--- src/rtl/branch_pkg.sv ---
// -----------------------------------------------------------------------------
// branch_pkg
// Shared types and constants for the branch resolve unit:
//   - pred_rec_t  : one in-flight prediction record {pc, target, taken, way}.
//                   Address fields are REC_ADDR_W wide; narrower instances
//                   zero-extend into them and truncate on the way out.
//   - bru_state_t : resolve-unit FSM state (RUN / RECOVER).
//   - INSN_BYTES  : fall-through increment used for not-taken redirects.
//   - sat_inc32   : saturating 32-bit increment used by the event counters.
// -----------------------------------------------------------------------------
package branch_pkg;

    localparam int REC_ADDR_W = 64;
    localparam int INSN_BYTES = 4;

    typedef struct packed {
        logic [REC_ADDR_W-1:0] pc;
        logic [REC_ADDR_W-1:0] target;
        logic                  taken;
        logic [1:0]            way;
    } pred_rec_t;

    typedef enum logic [0:0] {
        ST_RUN     = 1'b0,
        ST_RECOVER = 1'b1
    } bru_state_t;

    // Increment that sticks at all-ones instead of wrapping to zero.
    function automatic logic [31:0] sat_inc32(input logic [31:0] value);
        logic [31:0] result;
        if (value == 32'hFFFF_FFFF) begin
            result = value;
        end else begin
            result = value + 32'd1;
        end
        return result;
    endfunction

endpackage

--- src/rtl/pred_fifo.sv ---
// -----------------------------------------------------------------------------
// pred_fifo
// Synchronous FIFO holding in-flight prediction records.
// Ports:
//   clk, rst     : clock, synchronous active-high reset
//   clear        : synchronous flush of all entries (wins over push/pop)
//   push, push_data : write request and data (ignored when full)
//   pop          : remove the head entry (ignored when empty)
//   head_data    : oldest entry, valid whenever empty == 0
//   full, empty  : current occupancy flags
//   full_next    : occupancy flag the FIFO will show after this edge, so the
//                  owner can present a registered ready without a lag cycle
// DEPTH must be a power of two (>= 2) so the pointers wrap naturally.
// -----------------------------------------------------------------------------
module pred_fifo #(
    parameter int WIDTH = 8,
    parameter int DEPTH = 4
) (
    input  logic             clk,
    input  logic             rst,
    input  logic             clear,
    input  logic             push,
    input  logic [WIDTH-1:0] push_data,
    input  logic             pop,
    output logic [WIDTH-1:0] head_data,
    output logic             full,
    output logic             empty,
    output logic             full_next
);

    localparam int PTR_W = $clog2(DEPTH);
    localparam int CNT_W = PTR_W + 1;

    logic [WIDTH-1:0] mem_r [DEPTH];
    logic [PTR_W-1:0] wr_ptr_r;
    logic [PTR_W-1:0] rd_ptr_r;
    logic [CNT_W-1:0] count_r;
    logic [CNT_W-1:0] count_s;
    logic             push_ok_s;
    logic             pop_ok_s;

    assign full      = (count_r == CNT_W'(DEPTH));
    assign empty     = (count_r == {CNT_W{1'b0}});
    assign head_data = mem_r[rd_ptr_r];
    assign full_next = (count_s == CNT_W'(DEPTH));

    // Accepted push/pop and the occupancy after this edge.
    always_comb begin
        push_ok_s = push & ~full;
        pop_ok_s  = pop & ~empty;
        count_s   = count_r;
        if (clear) begin
            count_s = {CNT_W{1'b0}};
        end else begin
            case ({push_ok_s, pop_ok_s})
                2'b10:   count_s = count_r + CNT_W'(1);
                2'b01:   count_s = count_r - CNT_W'(1);
                default: count_s = count_r;
            endcase
        end
    end

    // Pointer and occupancy registers; pointers wrap modulo DEPTH.
    always_ff @(posedge clk) begin
        if (rst) begin
            wr_ptr_r <= {PTR_W{1'b0}};
            rd_ptr_r <= {PTR_W{1'b0}};
            count_r  <= {CNT_W{1'b0}};
        end else if (clear) begin
            wr_ptr_r <= {PTR_W{1'b0}};
            rd_ptr_r <= {PTR_W{1'b0}};
            count_r  <= {CNT_W{1'b0}};
        end else begin
            if (push_ok_s) begin
                wr_ptr_r <= wr_ptr_r + PTR_W'(1);
            end
            if (pop_ok_s) begin
                rd_ptr_r <= rd_ptr_r + PTR_W'(1);
            end
            count_r <= count_s;
        end
    end

    // Record storage; contents are don't-care until written, so no reset.
    always_ff @(posedge clk) begin
        if (push_ok_s & ~clear & ~rst) begin
            mem_r[wr_ptr_r] <= push_data;
        end
    end

endmodule

--- src/rtl/branch_resolve_unit.sv ---
// -----------------------------------------------------------------------------
// branch_resolve_unit
// Keeps fetch-time branch predictions in order, compares each against the
// execute-stage outcome, redirects fetch on a mispredict and emits predictor
// training updates.
// Ports:
//   i_clk, i_arst              : clock, synchronous active-high reset
//   i_push_* / o_push_ready    : prediction record from fetch (pc, target,
//                                taken, way); ready = queue not full
//   i_res_*                    : resolution of the oldest in-flight instruction
//   i_flush                    : external flush, overrides everything else
//   o_redirect_valid/_pc       : one-cycle fetch redirect pulse
//   o_upd_*                    : one-cycle predictor training pulse
//   o_underflow                : sticky, a resolve found the queue empty
//   o_br_count / o_mp_count    : saturating branch / mispredict counters
// All outputs are registered and appear one cycle after the resolving edge.
// ADDR_WIDTH must not exceed branch_pkg::REC_ADDR_W.
// -----------------------------------------------------------------------------
module branch_resolve_unit
    import branch_pkg::*;
#(
    parameter int ADDR_WIDTH = 64,
    parameter int DEPTH      = 4
) (
    input  logic                  i_clk,
    input  logic                  i_arst,
    input  logic                  i_push_valid,
    input  logic [ADDR_WIDTH-1:0] i_push_pc,
    input  logic [ADDR_WIDTH-1:0] i_push_target,
    input  logic                  i_push_taken,
    input  logic [1:0]            i_push_way,
    output logic                  o_push_ready,
    input  logic                  i_res_valid,
    input  logic                  i_res_branch,
    input  logic                  i_res_taken,
    input  logic [ADDR_WIDTH-1:0] i_res_target,
    input  logic                  i_flush,
    output logic                  o_redirect_valid,
    output logic [ADDR_WIDTH-1:0] o_redirect_pc,
    output logic                  o_upd_valid,
    output logic                  o_upd_taken,
    output logic [ADDR_WIDTH-1:0] o_upd_pc,
    output logic [ADDR_WIDTH-1:0] o_upd_target,
    output logic [1:0]            o_upd_way,
    output logic                  o_underflow,
    output logic [31:0]           o_br_count,
    output logic [31:0]           o_mp_count
);

    localparam int REC_W = $bits(pred_rec_t);

    bru_state_t            state_r;
    logic                  fifo_empty_s;
    logic                  fifo_full_s;
    logic                  fifo_full_next_s;
    logic [REC_W-1:0]      head_bits_s;
    pred_rec_t             push_rec_s;
    pred_rec_t             head_rec_s;
    logic [ADDR_WIDTH-1:0] head_pc_s;
    logic [ADDR_WIDTH-1:0] head_target_s;
    logic [ADDR_WIDTH-1:0] redirect_pc_s;
    logic                  pop_s;
    logic                  push_s;
    logic                  upd_s;
    logic                  underflow_s;
    logic                  target_miss_s;
    logic                  mispredict_s;
    logic                  clear_s;

    // Decode of this cycle's push/resolve/flush into queue and output actions.
    always_comb begin
        push_rec_s.pc     = REC_ADDR_W'(i_push_pc);
        push_rec_s.target = REC_ADDR_W'(i_push_target);
        push_rec_s.taken  = i_push_taken;
        push_rec_s.way    = i_push_way;

        head_rec_s    = head_bits_s;
        head_pc_s     = ADDR_WIDTH'(head_rec_s.pc);
        head_target_s = ADDR_WIDTH'(head_rec_s.target);

        // A flush cancels the resolve entirely, including underflow detection.
        pop_s       = i_res_valid & ~fifo_empty_s & ~i_flush;
        underflow_s = i_res_valid & fifo_empty_s & ~i_flush;
        upd_s       = pop_s & i_res_branch;

        // Target only matters when the branch was actually taken.
        target_miss_s = i_res_taken & (head_target_s != i_res_target);
        mispredict_s  = upd_s & ((head_rec_s.taken != i_res_taken) | target_miss_s);

        // A mispredict empties the queue, so a same-cycle push is wrong-path.
        push_s  = i_push_valid & o_push_ready & ~fifo_full_s & (state_r == ST_RUN)
                  & ~i_flush & ~mispredict_s;
        clear_s = i_flush | mispredict_s;

        if (i_res_taken) begin
            redirect_pc_s = i_res_target;
        end else begin
            redirect_pc_s = head_pc_s + ADDR_WIDTH'(INSN_BYTES);
        end
    end

    pred_fifo #(
        .WIDTH (REC_W),
        .DEPTH (DEPTH)
    ) u_pred_fifo (
        .clk       (i_clk),
        .rst       (i_arst),
        .clear     (clear_s),
        .push      (push_s),
        .push_data (push_rec_s),
        .pop       (pop_s),
        .head_data (head_bits_s),
        .full      (fifo_full_s),
        .empty     (fifo_empty_s),
        .full_next (fifo_full_next_s)
    );

    // RUN/RECOVER FSM: RECOVER lasts exactly one cycle after a mispredict.
    always_ff @(posedge i_clk) begin
        if (i_arst) begin
            state_r <= ST_RUN;
        end else if (i_flush) begin
            state_r <= ST_RUN;
        end else begin
            case (state_r)
                ST_RUN: begin
                    if (mispredict_s) begin
                        state_r <= ST_RECOVER;
                    end
                end
                ST_RECOVER: state_r <= ST_RUN;
                default:    state_r <= ST_RUN;
            endcase
        end
    end

    // Registered redirect, training port, ready, underflow and counters.
    always_ff @(posedge i_clk) begin
        if (i_arst) begin
            o_push_ready     <= 1'b0;
            o_redirect_valid <= 1'b0;
            o_redirect_pc    <= {ADDR_WIDTH{1'b0}};
            o_upd_valid      <= 1'b0;
            o_upd_taken      <= 1'b0;
            o_upd_pc         <= {ADDR_WIDTH{1'b0}};
            o_upd_target     <= {ADDR_WIDTH{1'b0}};
            o_upd_way        <= 2'b00;
            o_underflow      <= 1'b0;
            o_br_count       <= 32'd0;
            o_mp_count       <= 32'd0;
        end else begin
            // Ready reflects occupancy after this edge, so it equals "not full".
            o_push_ready     <= ~fifo_full_next_s;
            o_redirect_valid <= mispredict_s;
            o_upd_valid      <= upd_s;
            if (mispredict_s) begin
                o_redirect_pc <= redirect_pc_s;
                o_mp_count    <= sat_inc32(o_mp_count);
            end
            if (upd_s) begin
                o_upd_pc     <= head_pc_s;
                o_upd_target <= i_res_target;
                o_upd_taken  <= i_res_taken;
                o_upd_way    <= head_rec_s.way;
                o_br_count   <= sat_inc32(o_br_count);
            end
            if (underflow_s) begin
                o_underflow <= 1'b1;
            end
        end
    end

endmodule
--- config.mk ---
export PLATFORM = ihp-sg13g2
export DESIGN_NAME = branch_resolve_unit
export DESIGN_NICKNAME = d
export VERILOG_FILES = /design/src/rtl/branch_pkg.sv /design/src/rtl/pred_fifo.sv /design/src/rtl/branch_resolve_unit.sv
export SDC_FILE = /design/constraint.sdc
export NUM_CORES = 1
export LEC_CHECK = 0
export BUFFER_PORTS_ARGS = -buffer_cell sg13g2_buf_2
export CORE_MARGIN = 20
export CORE_UTILIZATION = 59
export DETAILED_ROUTE_END_ITERATION = 6
export PLACE_DENSITY = 0.95
export RECOVER_POWER = 25
export SLEW_MARGIN = 20
export SYNTH_ARGS = -nofsm -noshare
export SYNTH_HDL_FRONTEND = slang
export SYNTH_SLANG_ARGS = --single-unit
--- constraint.sdc ---
create_clock -name i_clk -period 2.5 [get_ports i_clk]
set_input_delay 0 -clock i_clk [delete_from_list [all_inputs] [get_ports i_clk]]
set_output_delay 0 -clock i_clk [all_outputs]
set_load 0.02 [all_outputs]
--- ihp-sg13g2_excerpts/config.mk ---
# Excerpt of ihp-sg13g2/config.mk
# The design's config.mk overrides what is set with ?=.
export DONT_USE_CELLS += \
sg13g2_lgcp_1 \
sg13g2_sighold \
sg13g2_slgcp_1 \
sg13g2_dfrbp_2
export CORE_MARGIN ?= 17.5
export PLACE_DENSITY ?= 0.65
export MIN_ROUTING_LAYER    ?= Metal2
export MAX_ROUTING_LAYER    ?= Metal5
--- ihp-sg13g2_excerpts/tech.lef ---
# Excerpt of ihp-sg13g2/lef/sg13g2_tech.lef
LAYER Metal2
  TYPE ROUTING ;
  DIRECTION VERTICAL ;
  PITCH 0.48 ;
  WIDTH 0.20 ;
END Metal2
LAYER Metal3
  TYPE ROUTING ;
  DIRECTION HORIZONTAL ;
  PITCH 0.42 ;
  WIDTH 0.20 ;
END Metal3
LAYER Metal4
  TYPE ROUTING ;
  DIRECTION VERTICAL ;
  PITCH 0.48 ;
  WIDTH 0.20 ;
END Metal4
LAYER Metal5
  TYPE ROUTING ;
  DIRECTION HORIZONTAL ;
  PITCH 0.42 ;
  WIDTH 0.20 ;
END Metal5
# Excerpt of ihp-sg13g2/lef/sg13g2_stdcell.lef
SITE CoreSite
  CLASS CORE ;
  SIZE 0.48 BY 3.78 ;
END CoreSite
--- ihp-sg13g2_excerpts/setRC.tcl ---
# Excerpt of ihp-sg13g2/setRC.tcl
# Resistance in kohm and capacitance in pF, per um of wire. Final timing uses extracted values instead.
set_layer_rc -layer Metal2 -resistance 2.53519E-03 -capacitance 1.69121E-04
set_layer_rc -layer Metal3 -resistance 1.54329E-03 -capacitance 1.82832E-04
set_layer_rc -layer Metal4 -resistance 6.31424E-04 -capacitance 1.66454E-04
set_layer_rc -layer Metal5 -resistance 6.84051E-04 -capacitance 8.57431E-05
set_wire_rc -signal -resistance 2.07259E-03 -capacitance 1.73072E-04
set_wire_rc -clock -resistance 2.48603E-03 -capacitance 1.44812E-04
--- ihp-sg13g2_excerpts/cells.lib ---
/* An excerpt, not the whole library; the values are those that the flow read. Cells: for some kinds
   of gate, the type with the most total area after synthesis of run 1. It also covers part of the
   worst setup path after layout of run 1. Delay tables are given for some arcs of that path. The
   other tables are samples, cut to their first index points. Everything else is left out. */
/* ihp-sg13g2/lib/sg13g2_stdcell_typ_1p20V_25C.lib */
library (sg13g2_stdcell_typ_1p20V_25C) {
  delay_model : table_lookup;
  capacitive_load_unit (1,pf);
  leakage_power_unit : "1pW";
  time_unit : "1ns";
  voltage_unit : "1V";
  nom_temperature : 25;
  nom_voltage : 1.2;
  operating_conditions (sg13g2_stdcell_typ_1p20V_25C) {
    process : 1;
    temperature : 25;
    voltage : 1.2;
  }
  lu_table_template (TIMING_DELAY_7x7ds1) {
    variable_1 : input_net_transition;
    variable_2 : total_output_net_capacitance;
  }
  power_lut_template (passive_POWER_7x1ds1) {
    variable_1 : input_transition_time;
  }
  cell (sg13g2_a21oi_1) {
    area : 9.072;
    cell_leakage_power : 114.477;
    pin (Y) {
      direction : "output";
      function : "!((A1*A2)+B1)";
      max_capacitance : 0.3;
    }
    pin (A1) {
      direction : "input";
      capacitance : 0.00301392;
    }
    pin (A2) {
      direction : "input";
      capacitance : 0.00304949;
    }
    pin (B1) {
      direction : "input";
      capacitance : 0.00287829;
    }
  }
  cell (sg13g2_buf_8) {
    area : 23.5872;
    pin (X) {
      direction : "output";
      function : "A";
      max_capacitance : 2.4;
      timing () {
        related_pin : "A";
        timing_sense : positive_unate;
        timing_type : combinational;
        cell_fall (TIMING_DELAY_7x7ds1) {
          index_1 ("0.0186, 0.0966, 0.174, 0.3294, 0.6408, 1.263, 2.5074");
          index_2 ("0.001, 0.1872, 0.312, 0.5184, 0.864, 1.44, 2.4");
          values ( \
            "0.0630408, 0.128584, 0.164302, 0.222447, 0.319423, 0.480942, 0.749679", \
            "0.100198, 0.166951, 0.202729, 0.260967, 0.357986, 0.519298, 0.787991", \
            "0.124937, 0.193854, 0.229647, 0.287936, 0.384826, 0.546217, 0.814808", \
            "0.160674, 0.234479, 0.270332, 0.328381, 0.425315, 0.58644, 0.855168", \
            "0.209615, 0.292884, 0.329405, 0.386781, 0.483137, 0.643491, 0.912004", \
            "0.270826, 0.368124, 0.405768, 0.465241, 0.5607, 0.720198, 0.98756", \
            "0.347584, 0.465706, 0.509064, 0.569767, 0.666411, 0.82741, 1.09411" \
          );
        }
      }
    }
    pin (A) {
      direction : "input";
      capacitance : 0.00856578;
    }
  }
  cell (sg13g2_dfrbpq_1) {
    area : 48.9888;
    cell_leakage_power : 510.516;
    pin (Q) {
      direction : "output";
      function : "IQ";
      max_capacitance : 0.3;
    }
    pin (CLK) {
      direction : "input";
      capacitance : 0.00276968;
      internal_power () {
        rise_power (passive_POWER_7x1ds1) {
          index_1 ("0.0186, 0.0966");
          values ( \
            "0.0110468, 0.0106605" \
          );
        }
      }
    }
    pin (D) {
      direction : "input";
      capacitance : 0.00141962;
    }
    pin (RESET_B) {
      direction : "input";
      capacitance : 0.00508666;
    }
    ff (IQ,IQN) {
      clear : "RESET_B'";
      clocked_on : "CLK";
      next_state : "D";
    }
  }
  cell (sg13g2_mux2_1) {
    area : 18.144;
    cell_leakage_power : 246.339;
    pin (X) {
      direction : "output";
      function : "(!S*A0)+(S*A1)";
      max_capacitance : 0.3;
    }
    pin (A0) {
      direction : "input";
      capacitance : 0.00278055;
    }
    pin (A1) {
      direction : "input";
      capacitance : 0.00288461;
    }
    pin (S) {
      direction : "input";
      capacitance : 0.00505031;
    }
  }
  cell (sg13g2_nand2_1) {
    area : 7.2576;
    cell_leakage_power : 81.2456;
    pin (Y) {
      direction : "output";
      function : "!(A*B)";
      max_capacitance : 0.3;
      timing () {
        related_pin : "B";
        timing_sense : negative_unate;
        timing_type : combinational;
        cell_fall (TIMING_DELAY_7x7ds1) {
          index_1 ("0.0186, 0.0966, 0.174, 0.3294, 0.6408, 1.263, 2.5074");
          index_2 ("0.001, 0.0234, 0.039, 0.0648, 0.108, 0.18, 0.3");
          values ( \
            "0.0350609, 0.128175, 0.191859, 0.297118, 0.473446, 0.766725, 1.25585", \
            "0.0596944, 0.16506, 0.229528, 0.335047, 0.5114, 0.805367, 1.2942", \
            "0.0739712, 0.196359, 0.264002, 0.370969, 0.547623, 0.84148, 1.33094", \
            "0.0923331, 0.247586, 0.323694, 0.43819, 0.618674, 0.913244, 1.40263", \
            "0.116725, 0.327295, 0.421046, 0.55329, 0.750662, 1.05624, 1.54838", \
            "0.151386, 0.445147, 0.56843, 0.735453, 0.970356, 1.31214, 1.83084", \
            "0.202186, 0.606791, 0.781096, 1.00635, 1.30755, 1.72415, 2.31785" \
          );
        }
      }
    }
    pin (A) {
      direction : "input";
      capacitance : 0.00288593;
    }
    pin (B) {
      direction : "input";
      capacitance : 0.00297812;
    }
  }
}
-- The excerpt's cells in the synthesized netlist of run 1
- cells by type (library cell ; count ; area (um^2)):
    dfrbpq_1 ; 797 ; 39044.1
    mux2_1 ; 612 ; 11104.1
    nand2_1 ; 452 ; 3280.4
    a21oi_1 ; 219 ; 1986.8
    buf_8 ; 41 ; 967.1
    types not in the excerpt (32) ; 1126 ; 14697.8
    all cells ; 3247 ; 71080.3

-- Worst setup path after layout of run 1, arc by arc
Loads are pin plus wire capacitance. Wire resistance can move a delay away from a plain table lookup.
- path type: register -> register
- launch clock arrival: 0.3674 ns
- arcs (library cell ; timing arc ; edge in and out ; wire delay to the input (ns) ; input slew (ns) ; fanout ; load (pF) ; cell delay (ns) ; arrival at the output (ns)):
    dfrbpq_2 ; CLK to Q ; rise to fall ; 0.0000 ; 0.0263 ; 2 ; 0.0198 ; 0.1961 ; 0.5635
    buf_8 ; A to X ; fall to fall ; 0.0001 ; 0.0430 ; 8 ; 0.0880 ; 0.1039 ; 0.6675
    buf_4 ; A to X ; fall to fall ; 0.0010 ; 0.0484 ; 8 ; 0.0663 ; 0.1211 ; 0.7897
    buf_2 ; A to X ; fall to fall ; 0.0008 ; 0.0652 ; 6 ; 0.0410 ; 0.1362 ; 0.9266
    nor2b_1 ; A to Y ; fall to rise ; 0.0015 ; 0.0758 ; 1 ; 0.0139 ; 0.1335 ; 1.0617
    a21oi_1 ; B1 to Y ; rise to fall ; 0.0004 ; 0.1348 ; 1 ; 0.0129 ; 0.0963 ; 1.1583
    a221oi_1 ; A2 to Y ; fall to rise ; 0.0003 ; 0.0992 ; 1 ; 0.0268 ; 0.3800 ; 1.5386
    a22oi_1 ; B1 to Y ; rise to fall ; 0.0009 ; 0.3869 ; 1 ; 0.0178 ; 0.2278 ; 1.7673
    nor4_2 ; C to Y ; fall to rise ; 0.0005 ; 0.1748 ; 1 ; 0.0087 ; 0.1792 ; 1.9470
    and4_2 ; A to X ; rise to rise ; 0.0001 ; 0.1449 ; 2 ; 0.0156 ; 0.2236 ; 2.1707
    buf_2 ; A to X ; rise to rise ; 0.0003 ; 0.0659 ; 1 ; 0.0140 ; 0.0988 ; 2.2698
    buf_8 ; A to X ; rise to rise ; 0.0003 ; 0.0405 ; 4 ; 0.0201 ; 0.0740 ; 2.3440
    a21o_1 ; A1 to X ; rise to rise ; 0.0002 ; 0.0242 ; 2 ; 0.0089 ; 0.1084 ; 2.4526
    buf_1 ; A to X ; rise to rise ; 0.0000 ; 0.0529 ; 1 ; 0.0057 ; 0.0781 ; 2.5308
    buf_2 ; A to X ; rise to rise ; 0.0001 ; 0.0334 ; 1 ; 0.0128 ; 0.0811 ; 2.6120
    buf_8 ; A to X ; rise to rise ; 0.0002 ; 0.0370 ; 2 ; 0.0366 ; 0.0786 ; 2.6908
    buf_8 ; A to X ; rise to rise ; 0.0002 ; 0.0312 ; 6 ; 0.0590 ; 0.0841 ; 2.7751
    buf_8 ; A to X ; rise to rise ; 0.0008 ; 0.0416 ; 8 ; 0.0449 ; 0.0841 ; 2.8599
    nand2_1 ; B to Y ; rise to fall ; 0.0002 ; 0.0352 ; 1 ; 0.0228 ; 0.1332 ; 2.9933
    a21oi_1 ; A2 to Y ; fall to rise ; 0.0007 ; 0.1424 ; 1 ; 0.0206 ; 0.2182 ; 3.2122
- data arrival time: 3.2128 ns
- data required time: 2.6956 ns
- setup slack: -0.5173 ns

==> metrics, run 1 <==
final critical-path share of the clock period 120.7%; vias between 40k and 50k; core area 119200 um^2; CTS buffer count 117; largest net degree at the start of global routing 17; top cells by area, synth dfrbpq_1, mux2_1, mux4_1; worst hold slack 170.8 ps; Ant. Diodes 0; top_reg_cell synth dfrbpq_1; Post-Syn Area 71080 um^2; drt wl/cell ~55 um; r2r worst-path depth 19; R2R Path End o_redirect_pc[32]; Rows 91; most used cell, CP buf_8; Critical Path RT 2700 ps; power per cell area 350.7 nW/um^2; reg-to-reg slack, setup -520 ps; Die Wd 387.1 um; clock skew 28.65 ps; crit path kind reg -> reg; #FFs+latches synth ~800; Critical-path top delay cell a221oi_1; Achievable Freq 0.3314 GHz; vias in the first global route 34.59k; max incr delay on CP 380 ps; hold path depth 4; RSZ-0062 raised after global routing yes; die area 149800 um^2; final WL about 280000 um; # setup viols final 650; Syn-to-layout area delta 36.72%; gr ovfl total 0; Least-Margin Pin Slew between 300 and 400 ps; top-count cell post-synth dfrbpq_1; Synth top cells by count dfrbpq_1, mux2_1, nand2_1; Post-Layout Cell Count between 5k and 6k; 1st-iter DRT viols between 6k and 7k; Max clock buf depth 3; fraction of layout cells with a size suffix above 1 between 10% and 20%; final worst slack -517.3 ps; endpoints failing hold 0; area leader, netlist dfrbpq_1; Clock Root Buffer buf_16; Post-Place Cells 4651; clock-pin slew on the worst setup and hold paths 30 ps; Critical Path AT 3210 ps; die height 387.1 um; worst skew pair latency 380 ps; Tap Count 0; Seq/Total Area, Yosys 54.93%; post-synth top area share 54.93%; outcome complete, but fails checks; hold_sp i_res_branch; worst-path cell chain buf_8 > buf_4 > buf_2 > nor2b_1 > a21oi_1 > a221oi_1 > a22oi_1 > nor4_2 > and4_2 > buf_2 > buf_8 > a21o_1 > buf_1 > buf_2 > buf_8 > buf_8 > buf_8 > nand2_1 > a21oi_1; CP max FO 8; max cap viols 0; Starting Density between 50% and 60%; P_leak 2506 nW; post-detail-place hpwl ~150000 um; TritonCTS clock tree done; synth unique cells 37; failing checks max-fanout violations, negative setup slack; crit end category register; Seq. cell area 39050 um^2; residual DRC count 0; Filler cells around 3.0k; IO Port Bufs 464; global-route wire length before repair 327100 um; min-delay worst type in -> reg; RePlAce Congestion 0.6039; Via density 7.918; drt first pass iters 5; Synth Instances around 3.2k; Slew Viols, Final 0; Max rail drop VDD 0.005831 V; I/O Pins 465; Worst Hold Path EP o_upd_target[2]; Final Power 34.08 mW; Critical Path Start Type register; mean area per synthesized cell 21.89 um^2; Yosys Warn Count 1; Clock Sinks 797; H-tree depth 4; Detail Route Antenna Nets 0; fin util 81.52%; Multi-input gate area about 29000 um^2; Layout Nets 5281; setup TNS -231750 ps; fin crit period 3017 ps; pins over their fanout limit 1; initial antenna violation count 1; Slew HR 84.52%; total global routing track utilization 19.96%
sequential cells by signal, summed over array words and instances (netlist names), 2 cells and up, named ones only:
name	count
o_redirect_pc	64
u_pred_fifo.rd_ptr_r	2
u_pred_fifo.count_r	3
u_pred_fifo.wr_ptr_r	2
o_br_count	32
u_pred_fifo.mem_r	524
o_upd_pc	64
o_upd_way	2
o_upd_target	64
o_mp_count	32
power by group:
part | internal (mW) | switching (mW)
logic | 1.43 | 2.03
clock network | 7.52 | 4.45
registers | 18.2 | 0.452
total | 27.1 | 6.93
critical path, delay by kind of cell (launching register included):
kind	cells	cell delay, ps
buffers and inverters	10	930
flip-flops	1	200
AND/OR/NAND/NOR	4	660
AO/OA/AOI/OAI	5	1040
worst max path at each step:
| stage | to | depth (start not counted) | slack [ps] | startpoint |
|---|---|---|---|---|
| finish | o_redirect_pc[32] | 19 | -520 | register |
| CTS | o_redirect_pc[39] | 16 | -10 | register |
| global route | u_pred_fifo.mem_r[1][9] | 18 | -460 | register |
| detailed placement | o_redirect_pc[61] | 16 | -180 | register |
| global placement | o_redirect_pc[43] | 15 | -50 | register |
| floorplan | u_pred_fifo.mem_r[2][63] | 16 | 250 | register |
metal layers:
layer   routed length, um  track usage (%)  vias to the layer above
Metal1                  -                -                    14980
Metal2             113200            48.67                    19450
Metal3             101300            26.67                     5421
Metal4              60460            7.076                      449
Metal5               3260           0.3366                        -
kinds of logic (layout without fill, tap and decap cells):
family / after synthesis / count (layout) / synth area share [%]
muxes: 720 / 720 / 21.41
DFF: 797 / 797 / 54.93
and+or+nand+nor: 938 / 938 / 11.07
xor gates and xnor gates: 133 / 133 / 2.716
buffers and inverters: 343 / 1390 / 5.646
AOI/OAI and AO/OA: 315 / 315 / 4.219
other: 1 / 797 / 0.01021
cell type report:
type	instances	share of cell area [%]
tie cells	797	5.952
multi-input cells	2106	29.37
flip-flops and latches	797	40.18
clock buffers	130	6.046
inverters	46	0.2633
repair buffers	1214	18.19
timing repair:
| action | CTS | global route |
|---|---|---|
| pin swaps | 24 | 71 |
| hold buffers | 198 | 0 |
| endpoints found under the setup margin | 612 | 618 |
| setup buffers | 19 | 93 |
| gates resized for setup | 61 | 418 |
| endpoints found under the hold margin | 618 | 0 |
metrics by stage:
stage / worst slack [ps] / cell area [um^2]
2_1_floorplan: 246.0 / 76860
3_3_place_gp: -45.60 / 82350
3_5_place_dp: -184.0 / 82350
4_1_cts: -12.35 / 91940
5_1_grt: -464.1 / 97180
6_report: -517.3 / 97180
cell usage in the layout (no fill, tap or decap), drive strengths merged:
cell / n
nor4: 24
nor2: 133
nand3b: 10
or3: 12
nand4: 55
dlygate4sd3: 198
or2: 8
a21o: 2
mux2: 612
xnor2: 73
inv: 46
nand2b: 33
o21ai: 58
buf: 1146
a221oi: 17
or4: 6
nand2: 452
a22oi: 17
nand3: 58
nor3: 39
and4: 14
mux4: 108
xor2: 60
tiehi: 797
and3: 14
and2: 22
dfrbpq: 797
nor2b: 58
a21oi: 221
No activity file was read; power rests on OpenSTA's default activity.
==> run 2, diff against run 1 <==
- ABC_AREA: unset -> 1
- CORE_UTILIZATION: 59 -> 58
- PLACE_DENSITY: 0.95 -> 0.94
==> metrics, run 2 <==
outcome complete, but fails checks; failing checks design-rule violations, max-fanout violations, negative setup slack; hold_sp i_arst; Layout Nets 6827; CP top delay family simple AND/OR/NAND/NOR gates; endpoints failing hold 0; residual DRC count 38; Tap Count 0; Critical Path Start Type register; Ant. Diodes 0; final worst slack -1922 ps; top cells by area, synth dfrbpq_1, o21ai_1, nand2_1; Synth Instances roughly 4.4k; #FFs+latches synth 797; hold path depth 3; CP max FO 8; commonest non-fill, non-tap cell in the layout o21ai_1; post-detail-place hpwl 159000 um; Multi-input gate area ~26000 um^2; gr ovfl total 0; fraction of layout cells with a size suffix above 1 17.86%; most frequent cells in the layout o21ai_1, tiehi, dfrbpq_1, nand2_1, buf_1; max incr delay on CP 300 ps; Rows 91; Slew HR 84.19%; Seq/Total Area, Yosys 55.83%; drt first pass iters 7; Post-Place Cells 6124; # setup viols final 690; R2R Path End u_pred_fifo.mem_r[0][48]; Slew Viols, Final 0; Detail Route Antenna Nets 0; pins over their fanout limit 1; RePlAce Congestion 0.5875; crit end category register; I/O Pins ~470; Post-Layout Cell Count 6636; Starting Density 58.59%; CTS buffer count 117; max cap viols 0; total global routing track utilization 25.46%; reg-to-reg slack, setup -1920 ps; Achievable Freq 0.2261 GHz; mean area per synthesized cell between 15 and 20 um^2; Seq. cell area 39050 um^2; Max rail drop VDD 0.006467 V; top_reg_cell synth dfrbpq_1; Biggest register u_pred_fifo.mem_r; Least-Margin Pin Slew 396.5 ps; RSZ-0062 raised after global routing yes; most used cell, CP buf_16; fin util 85.49%; largest net degree at the start of global routing 17; TritonCTS clock tree done; Via density 8.193; core area roughly 120000 um^2; drt wl/cell 53.34 um; power per cell area 339.7 nW/um^2; area leader, netlist dfrbpq_1; global-route wire length before repair 420100 um; Worst Hold Path EP o_mp_count[3]; setup TNS -922880 ps; Die Wd 387.2 um; clock-pin slew on the worst setup and hold paths 30 ps; Clock Sinks 797; P_leak ~2300 nW; vias in the first global route 45.56k; die height between 300 and 400 um; IO Port Bufs 464; crit path kind reg -> reg; Synth top cells by count nand2_1, o21ai_1, dfrbpq_1; vias 54.37k; min-delay worst type in -> reg; Critical Path RT 2670 ps; synth unique cells 36; clock skew roughly 140 ps; r2r worst-path depth 26; Yosys Warn Count 1; Syn-to-layout area delta 45.92%; worst skew pair latency around 470 ps; initial antenna violation count 0; Critical Path AT 4590 ps; final WL 354000 um; Clock Root Buffer buf_16; pre-CTS setup slack -725.8 ps; Critical-path top delay cell nand4_1; die area 150000 um^2; Post-Syn Area 69940 um^2; Filler cells 2689; post-synth top area share 55.83%; top-count cell post-synth nand2_1; H-tree depth 4; final critical-path share of the clock period 176.9%; Final Power 34.67 mW; Max clock buf depth 3; 1st-iter DRT viols 10.87k; Critical path buffers and inverters 11; max FFs per register 524; fin crit period between 4000 and 5000 ps
==> run 2: kinds of logic after synthesis <==
logic type	after synthesis	share of synthesized area (%)
xor gates and xnor gates	64	1.328
buffers and inverters	753	8.559
and+or+nand+nor	1404	15.80
AOI/OAI and AO/OA	1393	18.29
other	1	0.01038
DFF	797	55.83
muxes	7	0.1816
==> run 2: cell type report <==
class	instances	area share (%)
tie	797	5.668
inverter	446	2.445
timing repair buffer	1598	22.56
clock buffer	130	5.757
multi-input combinational	2868	25.31
sequential	797	38.26
==> run 2: timing repair <==
item | in CTS | in global routing
pin swaps | 87 | 134
setup buffers | 166 | 113
hold endpoints to repair | 616 | 6
resized for setup | 546 | 327
hold buffers | 188 | 3
setup endpoints to repair | 637 | 674
==> run 2: worst max-delay path by stage <==
stage	endpoint	slack (ps)	depth (start not counted)
after detailed placement	u_pred_fifo.mem_r[1][107]	-730	23
final	u_pred_fifo.mem_r[0][48]	-1920	26
after global routing	u_pred_fifo.mem_r[0][18]	-1690	29
after CTS	u_pred_fifo.mem_r[3][13]	-560	23
after floorplan	o_redirect_pc[62]	-7	26
after global placement	u_pred_fifo.mem_r[1][116]	-460	21
==> run 2: worst register-to-register path: cells and delay by family, from the launching register on <==
kind	cells	stage delay, ps
AND/OR/NAND/NOR	12	2230
buffers and inverters	11	1140
AO/OA/AOI/OAI	3	570
flip-flops	1	230
==> run 2: where the power goes <==
group | internal (mW) | switching [mW]
Clock | 7.52 | 4.80
Combinational | 1.15 | 2.54
Sequential | 18.2 | 0.489
==> run 2: stage by stage <==
| stage | area (um^2) | hold slack (ps) |
|---|---|---|
| after global routing | 102100 | 22.21 |
| after CTS | 99240 | -134.0 |
| after global placement | 83650 | 219.7 |
| final | 102100 | 111.3 |
| after floorplan | 75720 | 60.73 |
| after detailed placement | 83670 | 213.4 |
==> run 2: per-layer routing <==
| layer | routed length, um | vias to the layer above | global-route usage, % |
|---|---|---|---|
| Metal5 | 10870 | - | 0.6686 |
| Metal3 | 116300 | 9380 | 31.72 |
| Metal1 | - | 18870 | - |
| Metal4 | 104400 | 1730 | 15.00 |
| Metal2 | 122400 | 24390 | 58.65 |
==> run 3, diff against run 2 <==
- CORE_UTILIZATION: 58 -> 59
- PLACE_DENSITY: 0.94 -> 0.82
- SYNTH_HIERARCHICAL: unset -> 1
==> metrics, run 3 <==
Tap Count 0; Layout Nets 6984; r2r worst-path depth 27; top-count cell post-synth dfrbpq_1; Critical Path RT approximately 2700 ps; Yosys Warn Count 4; global-route wire length before repair 376000 um; I/O Pins 465; initial antenna violation count 4; TritonCTS clock tree done; fin util 83.87%; drt first pass iters 6; residual DRC count 0; Syn-to-layout area delta 39.61%; Slew HR 86.05%; GRT Metal3 Usage approximately 31%; # setup viols final ~680; pre-CTS setup slack -849.1 ps; outcome complete, but fails checks; crit path kind reg -> reg; Max clock buf depth 3; area leader, netlist dfrbpq_1; CP max FO 6; Critical Path AT around 4000 ps; P_leak 2311 nW; Biggest register u_pred_fifo/mem_r; Rows 92; vias 47.93k; CTS buffer count ~120; top cells by area, synth dfrbpq_1, o21ai_1, nand2_2; Clock Root Buffer buf_16; hold path depth 4; max FFs per register 524; top_reg_cell synth dfrbpq_1; Post-Syn Area 73910 um^2; vias in the first global route between 40k and 50k; endpoints failing hold 0; Die Wd 393.9 um; clock power share a little over a third; min-delay worst type in -> reg; busiest layer in global routing Metal2; Metal2 usage in global routing between 50% and 60%; max cap viols 0; Synth top cells by count dfrbpq_1, o21ai_1, a21oi_1; commonest non-fill, non-tap cell in the layout buf_1; final WL 279700 um; Achievable Freq 0.2587 GHz; Internal Power 26.83 mW; fraction of layout cells with a size suffix above 1 a little under a quarter; clock skew 18.74 ps; power per cell area 326.4 nW/um^2; #FFs+latches synth about 800; core area 123000 um^2; RePlAce Congestion a little over 0.6; fin area between 100000 and 150000 um^2; worst skew pair latency 370 ps; Seq pwr share 54.6%; DP Area 86880 um^2; mean area per synthesized cell 17.05 um^2; gr ovfl total 0; clock-pin slew on the worst setup and hold paths 30 ps; global routing usage on Metal4 7.047%; R2R Path End u_pred_fifo/mem_r[2][85]; Via density 7.054; Critical Path Start Type register; reg-to-reg slack, setup -1370 ps; die area 155200 um^2; failing checks max-fanout violations, negative setup slack; combinational power share between 10% and 20%; worst hold slack 95.55 ps; Final Power between 30 and 40 mW; H-tree depth 4; IO Port Bufs 464; post-detail-place hpwl 157700 um; Slew Viols, Final 0; total global routing track utilization 21.54%; crit end category register; Starting Density 60.07%; Synth Instances roughly 4.3k; hold_sp i_res_target[31]; Clock Sinks about 800; Detail Route Antenna Nets 0; Max rail drop VDD 0.01384 V; drt wl/cell 41.17 um; Worst Hold Path EP o_upd_target[31]; post-synth top area share between 50% and 60%; RSZ-0062 raised after global routing yes; net load switching power slightly below 7 mW; most frequent cells in the layout buf_1, tiehi, dfrbpq_1, o21ai_1, nand2_2; synth unique cells 37; die height 393.9 um; pins over their fanout limit 1; final critical-path share of the clock period 154.6%; 1st-iter DRT viols around 7.2k; final worst slack -1365 ps; sw frac 20.33%; Seq/Total Area, Yosys 52.83%; Least-Margin Pin Slew around 350 ps; fin crit period approximately 3900 ps; largest net degree at the start of global routing 17
[run 3: area by class of cell]
type	count	area [um^2]
Fill cell	3538	19840
Timing Repair Buffer	1840	23320
Sequential cell	797	39050
Antenna cell	1	5.443
Tie cell	797	5784
Multi-Input combinational cell	2858	27090
Clock buffer	130	5875
Inverter	371	2059
[run 3: cell families after synthesis]
logic type | after synthesis | share of synthesized area (%)
AO/OA/AOI/OAI | 1482 | 18.64
AND/OR/NAND/NOR | 1324 | 16.24
flip-flops | 797 | 52.83
buffers and inverters | 678 | 11.25
XOR/XNOR | 52 | 1.021
other | 2 | 0.01964
[run 3: power groups by stage]
stage	sequential, mW	clock [mW]	combinational [mW]
3_5_place_dp	18.5	0	2.42
6_report	18.4	11.8	3.47
4_1_cts	18.3	11.3	2.96
2_1_floorplan	18.4	0	1.32
5_1_grt	18.4	12.1	3.62
3_3_place_gp	18.4	0	2.35
[run 3: worst max path at each step]
stage | startpoint | end | slack (ps) | depth (start not counted)
after global placement | register | u_pred_fifo/mem_r[3][46] | -650 | 23
after CTS | register | o_redirect_pc[62] | -580 | 27
after floorplan | register | o_redirect_pc[61] | -290 | 23
final | register | u_pred_fifo/mem_r[2][85] | -1370 | 27
after global routing | register | u_pred_fifo/mem_r[2][85] | -1410 | 27
after detailed placement | register | u_pred_fifo/mem_r[2][118] | -850 | 26
[run 3: timing repair]
action / in CTS / in global routing
hold buffers: 191 / 0
setup endpoints to repair: 659 / 688
setup buffers: 306 / 46
gates resized for setup: 486 / 72
endpoints found under the hold margin: 612 / 0
pin swaps: 99 / 85
[run 3: worst max-delay path, cell delays in order, from the launching register on]
cell and delay, ps:
dfrbpq_2 230, buf_8 110, buf_2 90, buf_2 100
buf_1 80, buf_2 120, a21oi_1 100, a22oi_1 220
nor2_1 130, nor4_2 180, nand4_1 270, or4_1 250
nor4_2 150, and4_1 240, nor2_2 70, inv_2 50
nand2_2 60, nor4_2 130, inv_1 100, a21oi_2 110
buf_2 110, nand4_1 100, buf_2 140, buf_16 100
buf_16 80, buf_16 80, buf_8 80, o21ai_1 170
[run 3: stage by stage]
stage	std cells	TNS [ps]
floorplan	5130	-110820
global placement	6223	-342970
detailed placement	6227	-387230
CTS	6848	-291040
global route	6794	-756600
finish	6794	-723620
[run 3: routing by layer]
layer	wire length [um]	part of all wire (%)
Metal2	111900	40
Metal3	109000	39
Metal4	54410	19
Metal5	4382	1.6
